$ cat config.mk
export PLATFORM = ihp-sg13g2
export DESIGN_NAME = port_injector
export DESIGN_NICKNAME = d
export VERILOG_FILES = /design/src/rtl/port_injector.sv
export SDC_FILE = /design/constraint.sdc
export NUM_CORES = 1
export LEC_CHECK = 0
export ABC_AREA = 0
export BUFFER_PORTS_ARGS = -buffer_cell sg13g2_buf_2
export CAP_MARGIN = 20
export CORE_ASPECT_RATIO = 1.1
export CORE_UTILIZATION = 55
export DETAILED_ROUTE_END_ITERATION = 16
export PLACE_DENSITY = 0.75
export SLEW_MARGIN = 20
export SYNTH_ARGS = -nofsm -noshare
export SYNTH_HDL_FRONTEND = slang
export SYNTH_SLANG_ARGS = --single-unit
$ cat constraint.sdc
create_clock -name clk -period 2.3 [get_ports clk]
set_clock_uncertainty 0.15 [all_clocks]
set_input_delay 0.46 -clock clk [delete_from_list [all_inputs] [get_ports clk]]
set_output_delay 0.46 -clock clk [all_outputs]
set_load 0.02 [all_outputs]
$ cat src/rtl/port_injector.sv
// Bus-loaded byte injector: four independent FIFOs, one for each switch input port.
// Each FIFO is filled over Avalon-MM and drained through a valid/ready handshake.
module port_injector #(
  parameter int DEPTH = 16
) (
  input  logic       clk,
  input  logic       reset_n,
  input  logic       chipselect,
  input  logic       write,
  input  logic       read,
  input  logic [2:0] address,
  input  logic [7:0] writedata,
  output logic [7:0] readdata,
  output logic [7:0] data0,
  output logic [7:0] data1,
  output logic [7:0] data2,
  output logic [7:0] data3,
  output logic       en0,
  output logic       en1,
  output logic       en2,
  output logic       en3,
  input  logic       ready0,
  input  logic       ready1,
  input  logic       ready2,
  input  logic       ready3
);

  localparam int AW = $clog2(DEPTH);
  localparam logic [AW:0] LVL_FULL = (AW + 1)'(DEPTH);

  logic [7:0]    mem    [4][DEPTH];
  logic [AW-1:0] rd_ptr [4];
  logic [AW-1:0] wr_ptr [4];
  logic [AW:0]   level  [4];
  logic [7:0]    head   [4];

  logic [3:0] mask, ovf;
  logic [3:0] rdy, en, empty, full, push, pop, flush, ovf_set, ovf_clr;
  logic       wr_en, rd_en;
  logic [7:0] rd_mux;

  assign wr_en = chipselect && write;
  assign rd_en = chipselect && read;

  always_comb begin
    rdy = {ready3, ready2, ready1, ready0};
    for (int i = 0; i < 4; i++) begin
      empty[i]   = (level[i] == '0);
      full[i]    = (level[i] == LVL_FULL);
      en[i]      = mask[i] && !empty[i];
      pop[i]     = en[i] && rdy[i];
      push[i]    = wr_en && (address == i[2:0]) && !full[i];
      // A full FIFO refuses the byte even if the same edge pops it.
      ovf_set[i] = wr_en && (address == i[2:0]) && full[i];
      ovf_clr[i] = wr_en && (address == 3'd5) && writedata[i];
      flush[i]   = wr_en && (address == 3'd6) && writedata[i];
      // Gate on empty so reset and flushed FIFOs never expose stale storage.
      head[i]    = empty[i] ? 8'h00 : mem[i][rd_ptr[i]];
    end
  end

  always_comb begin
    rd_mux = 8'h00;
    case (address)
      3'd0, 3'd1, 3'd2, 3'd3: rd_mux = 8'(level[address[1:0]]);
      3'd4:                   rd_mux = {4'b0000, mask};
      3'd5:                   rd_mux = {empty, ovf};
      default:                rd_mux = 8'h00;
    endcase
  end

  always_ff @(posedge clk) begin
    for (int i = 0; i < 4; i++) begin
      if (push[i]) mem[i][wr_ptr[i]] <= writedata;
    end
  end

  always_ff @(posedge clk or negedge reset_n) begin
    if (!reset_n) begin
      for (int i = 0; i < 4; i++) begin
        rd_ptr[i] <= '0;
        wr_ptr[i] <= '0;
        level[i]  <= '0;
      end
      mask     <= 4'h0;
      ovf      <= 4'h0;
      readdata <= 8'h00;
    end else begin
      if (wr_en && (address == 3'd4)) mask <= writedata[3:0];
      ovf <= (ovf & ~ovf_clr) | ovf_set;
      for (int i = 0; i < 4; i++) begin
        if (flush[i]) begin
          rd_ptr[i] <= '0;
          wr_ptr[i] <= '0;
          level[i]  <= '0;
        end else begin
          if (push[i]) wr_ptr[i] <= wr_ptr[i] + 1'b1;
          if (pop[i])  rd_ptr[i] <= rd_ptr[i] + 1'b1;
          case ({push[i], pop[i]})
            2'b10:   level[i] <= level[i] + 1'b1;
            2'b01:   level[i] <= level[i] - 1'b1;
            default: level[i] <= level[i];
          endcase
        end
      end
      if (rd_en) readdata <= rd_mux;
    end
  end

  assign data0 = head[0];
  assign data1 = head[1];
  assign data2 = head[2];
  assign data3 = head[3];
  assign en0   = en[0];
  assign en1   = en[1];
  assign en2   = en[2];
  assign en3   = en[3];

endmodule

# After elaboration in Yosys (flattened, before gate mapping)
# Memories as Yosys holds them, arrays and structs flattened.
# Cells that the tools add are included.
# op_classes
addsub	16
order_cmp	13
eq_ne	18
mux	69
bitwise	12
n_reduce_logical	66
# op_table
cell	count
$mux W128	10
$reduce_or A128 Y1	3
$bmux W8 S4	4
$demux W8 S4	4
$mux W8	16
$mux W4	16
$ge A5 B5 Y1 const B	8
$not A4 Y5	8
$pmux W5 S2	4
$logic_and A1 B1 Y1	37
$add A4 B1 Y4 const B	8
$mux W5	6
$pmux W8 S3	1
$add A5 B1 Y5 const B	4
$eq A5 B5 Y1 const B	4
$logic_not A5 Y1	4
$lt A5 B1 Y1 const B	4
$sub A5 B1 Y5 const B	4
$reduce_bool A2 Y1	8
$reduce_bool A3 Y1	4
$bmux W5 S2	1
$eq A3 B3 Y1 const B	3
$eq A2 B1 Y1 const B	4
$eq A2 B2 Y1 const B	4
other kinds (12)	25
# totals
register_bits	68
ram_bits	512
input_bits	20
out_inout_bits	44
wordCells	210
memories	1
# memory_table
name	depth	width	read_ports	rd_clocked_by_memory_dff	wr	line	rtl
mem	4	128	4	0	1	31	logic [7:0] mem [4][DEPTH];

# Logic depth before layout (Yosys ltp)
# logic_depth
word_depth	10
ltp_mapped	11
mapped_depth_nobuf	5

# Least setup slack after synthesis
# No wires, ideal clock.
# synth_timing
path_kind	reg-to-output
from	reg rd_ptr[14] (netlist bit)
to	out data0[0]
t_arrival_ns	1.273
required_time_ns	1.690
slack_ns	0.417
path_stages_with_launch	6
n_path_buf	2
path_cell_list	dfrbpq_1 buf_2 buf_1 mux4_1 mux4_1 nor2b_1
# synth_via
elab_chain_cells	5
# synth_lines
item	line	rtl
from (decl)	32	logic [AW-1:0] rd_ptr [4];
from (signal, indexed assignment)	98	if (pop[i]) rd_ptr[i] <= rd_ptr[i] + 1'b1;
$not A4 Y5 (not written as such)	58	head[i] = empty[i] ? 8'h00 : mem[i][rd_ptr[i]];
$bmux W8 S4	58	
$mux W8 (not written as such) (2 in a row)	58	
$mux W8	58	
to (decl)	14	output logic [7:0] data0,
# Every way passes these cells. The select of a mux whose other input is x is not followed.

# Worst setup path after layout
# layout_timing
from	reg rd_ptr[6] (netlist bit)
to	out data2[7]
# layout_via
elab_chain_cells	5
# layout_lines
item	line	rtl
$not A4 Y5 (not written as such)	58	
$bmux W8 S4	58	
$mux W8 (not written as such) (2 in a row)	58	
$mux W8	58	
to (decl)	16	output logic [7:0] data2,
# Every way passes these cells. The select of a mux whose other input is x is not followed.

==> flow_summary.ini <==
[clocking]
clk_latency_ns = 0.33
clock-sinks = 580
cts_setup_buffers = 0
cts_tree = built
postCtsHoldBufs = 0
clockBufferDepth = 3
clk_pin_slew_ns = 0.02
clockRootBuffer = buf_16
cts_inserted_buffers = 90
h-tree-depth = 4

[setup_path]
worstReg2RegStart = level[10]
crit_top_cell = mux4_1
required_ns = 1.69
criticalPathCategory = flop to output pin
start_kind = flop
cpPeakStageDelay_ns = 0.33
crit_end = data2[7]
end_kind = output pin
r2r-end = mem[1][120]
critPathSlowestCell = dfrbpq_1
worstRegToRegCells = 8
crit_path_start = rd_ptr[6]
arrival_ns = 1.58
crit_fanout = 7
ff2ff_setup_slack_ns = 0.43
cp_cell_sequence = buf_1 > mux4_1 > mux4_1 > and2_1 > buf_2

[placement]
dp_slack_ns = 0.154
portBuffers = 63
hpwlAfterDp_um = 65400
place.gp.congestion = 0.512
dp_cells = 2532

[synth]
syn_avg_cell_area_um2 = 26.1
yosysSeqAreaShare_pct = 55.7
yosys_warnings = 1
ys_ff_latch = 580
synth_ff_type = dfrbpq_1
synth_area_um2 = 51000
synth_cell_types = 34
netlist_instances = 1957

[power]
p_comb_share_pct = 20.6
cellLeakagePower_nw = 2490
pwr-share-seq_pct = 50.6
swShare_pct = 19.4
power_density_nw_per_um2 = 537
power_switching_mw = 6.16
p_int_mw = 25.6
ir_worst_vdd_v = 0.0116
p_clk_share_pct = 28.7

[sta]
slew_viol_final = 0
worst_pin_slew_ns = 0.548
maxSlewHeadroom_pct = 78.2
setup_viol = 0
rsz0062_at_grt = no
hold_viol = 0
setup_slack_ns = 0.109
min_period_ns = 2.19
fmax_ghz = 0.456
post-route-period-util_pct = 95.3
finalSetupTns_ns = 0
drv_fanout = 1

[route]
metal4_length_um = 1250
detail_route.wl_per_cell_um = 33.8
avgViaCountPerCell = 6.23
dr.pass1.iters = 4
vias = 16385
wl_metal2_um = 46700
dr_wl_metal3_um = 41000
ant_nets = 0
route.detailed.drc = 0
wirelength_um = 89000
drt_iter0_drc = 712

[global_routing]
grtUsageTotal_pct = 10.1
grt.overflow.total = 0
grt_max_degree = 17
grt_pass1_vias = 17913
grt_pass1_wl_um = 135000
antenna_found_initial = 0

[floorplanning]
die_area_um2 = 115000
core_area_um2 = 92100
initial_core_util_pct = 55.4
ios = 64
row_count = 84
die_h_um = 354
taps = 0
die_w_um = 325

[finish]
nNetsFinal = 2644
final_cell_mix = 574 x dfrbpq_1, 527 x mux2_1, 512 x tiehi
area_growth_pct = 16.0
n_antenna_cell = 0
num-fill-cells = 4017
drive_gt1_share_pct = 9.16
final_common_cell = dfrbpq_1
layout.cells.non_filler = 2630

[worst_hold_path]
hold_class = flop to flop

[outcome]
status = finished, violations left
failed_checks = fanout limit

[run]
drv_cap = 0
## worst min path at each step
stage	to	startpoint	cells past startpoint	slack (ns)
final	readdata[7]	readdata[7]	2	0.14
after floorplan	ovf[0]	ovf[0]	2	0.12
after detailed placement	readdata[4]	readdata[4]	2	0.13
after global placement	readdata[4]	readdata[4]	2	0.13
after CTS	readdata[4]	readdata[4]	2	0.14
after global routing	readdata[7]	readdata[7]	2	0.16
## flip-flops by register name, indices dropped and copies added (netlist names)
| signal | flops |
|---|---|
| ovf | 4 |
| rd_ptr | 16 |
| mem | 512 |
| readdata | 8 |
| level | 20 |
| wr_ptr | 16 |
| mask | 4 |
## kinds of logic after synthesis
logic type | after synthesis | share of synthesized area, %
flops | 580 | 55.7
xor+xnor | 38 | 1.08
buf+inv | 265 | 5.31
simple gates | 325 | 5.74
compound gates | 56 | 1.08
mux | 692 | 31.1
other cells | 1 | 0.0142
## cell type report
class                   count  area, um2  area share (%)
flip-flops and latches    580      28400            48.0
multi-input cells        1111      19900            33.6
clock buffers              97       4400            7.44
tie cells                 512       3720            6.28
repair buffers            314       2640            4.47
inverters                  15       81.6           0.138
clock inverters             1       10.9          0.0184
## stage by stage
step                      instance area [um2]  total power [mW]  util (%)  hold slack (ns)
final                                   59200              31.8      64.3            0.137
after global routing                    59200              32.7      64.3            0.157
after CTS                               59100              31.8      64.2            0.136
after detailed placement                54700              22.7      59.4            0.129
after global placement                  54700              22.6      59.4            0.125
after floorplan                         54700              21.3         -            0.120
## power by group through the flow
stage / clock, mW / combinational (mW) / sequential, mW
after floorplan: 0 / 5.58 / 15.7
after global placement: 0 / 6.42 / 16.1
after detailed placement: 0 / 6.50 / 16.2
after CTS: 9.19 / 6.54 / 16.1
after global routing: 9.55 / 6.90 / 16.2
final: 9.13 / 6.56 / 16.1
## per-layer routing
metal   part of all wire, %  track usage (%)  vias to the layer above
Metal2                   52             24.2                     7678
Metal3                   46             16.6                      216
Metal4                  1.4           0.0626                        2
Metal1                    -                -                     8489
Metal5                0.013                0                        -
## worst max-delay path, delay by kind of cell (launching register included)
kind / cells / cell delay (ns)
buffers and inverters: 2 / 0.34
flip-flops: 1 / 0.33
multiplexers: 2 / 0.46
AND/OR/NAND/NOR: 1 / 0.12
## timing repair
item,CTS,global route
setup endpoints to repair,19,20
hold endpoints to repair,0,0
gates resized for setup,10,14
## cells in the mapped netlist (13+ instances only)
| cell | count | area (um2) |
|---|---|---|
| dfrbpq_1 | 580 | 28400 |
| mux2_1 | 527 | 9560 |
| mux4_1 | 165 | 6290 |
| buf_1 | 127 | 922 |
| nand2_1 | 67 | 486 |
| nor2_1 | 63 | 457 |
| buf_2 | 53 | 481 |
| buf_4 | 52 | 755 |
| and2_1 | 49 | 445 |
| nand3_1 | 36 | 327 |
| nor2b_1 | 30 | 272 |
| xor2_1 | 25 | 363 |
| o21ai_1 | 21 | 191 |
| a21oi_1 | 17 | 154 |
| buf_8 | 16 | 377 |
| inv_1 | 15 | 81.6 |
| nand4_1 | 14 | 152 |
| nor3_1 | 14 | 127 |
| a22oi_1 | 13 | 141 |
| xnor2_1 | 13 | 189 |
(Power assumes the default switching activity.)
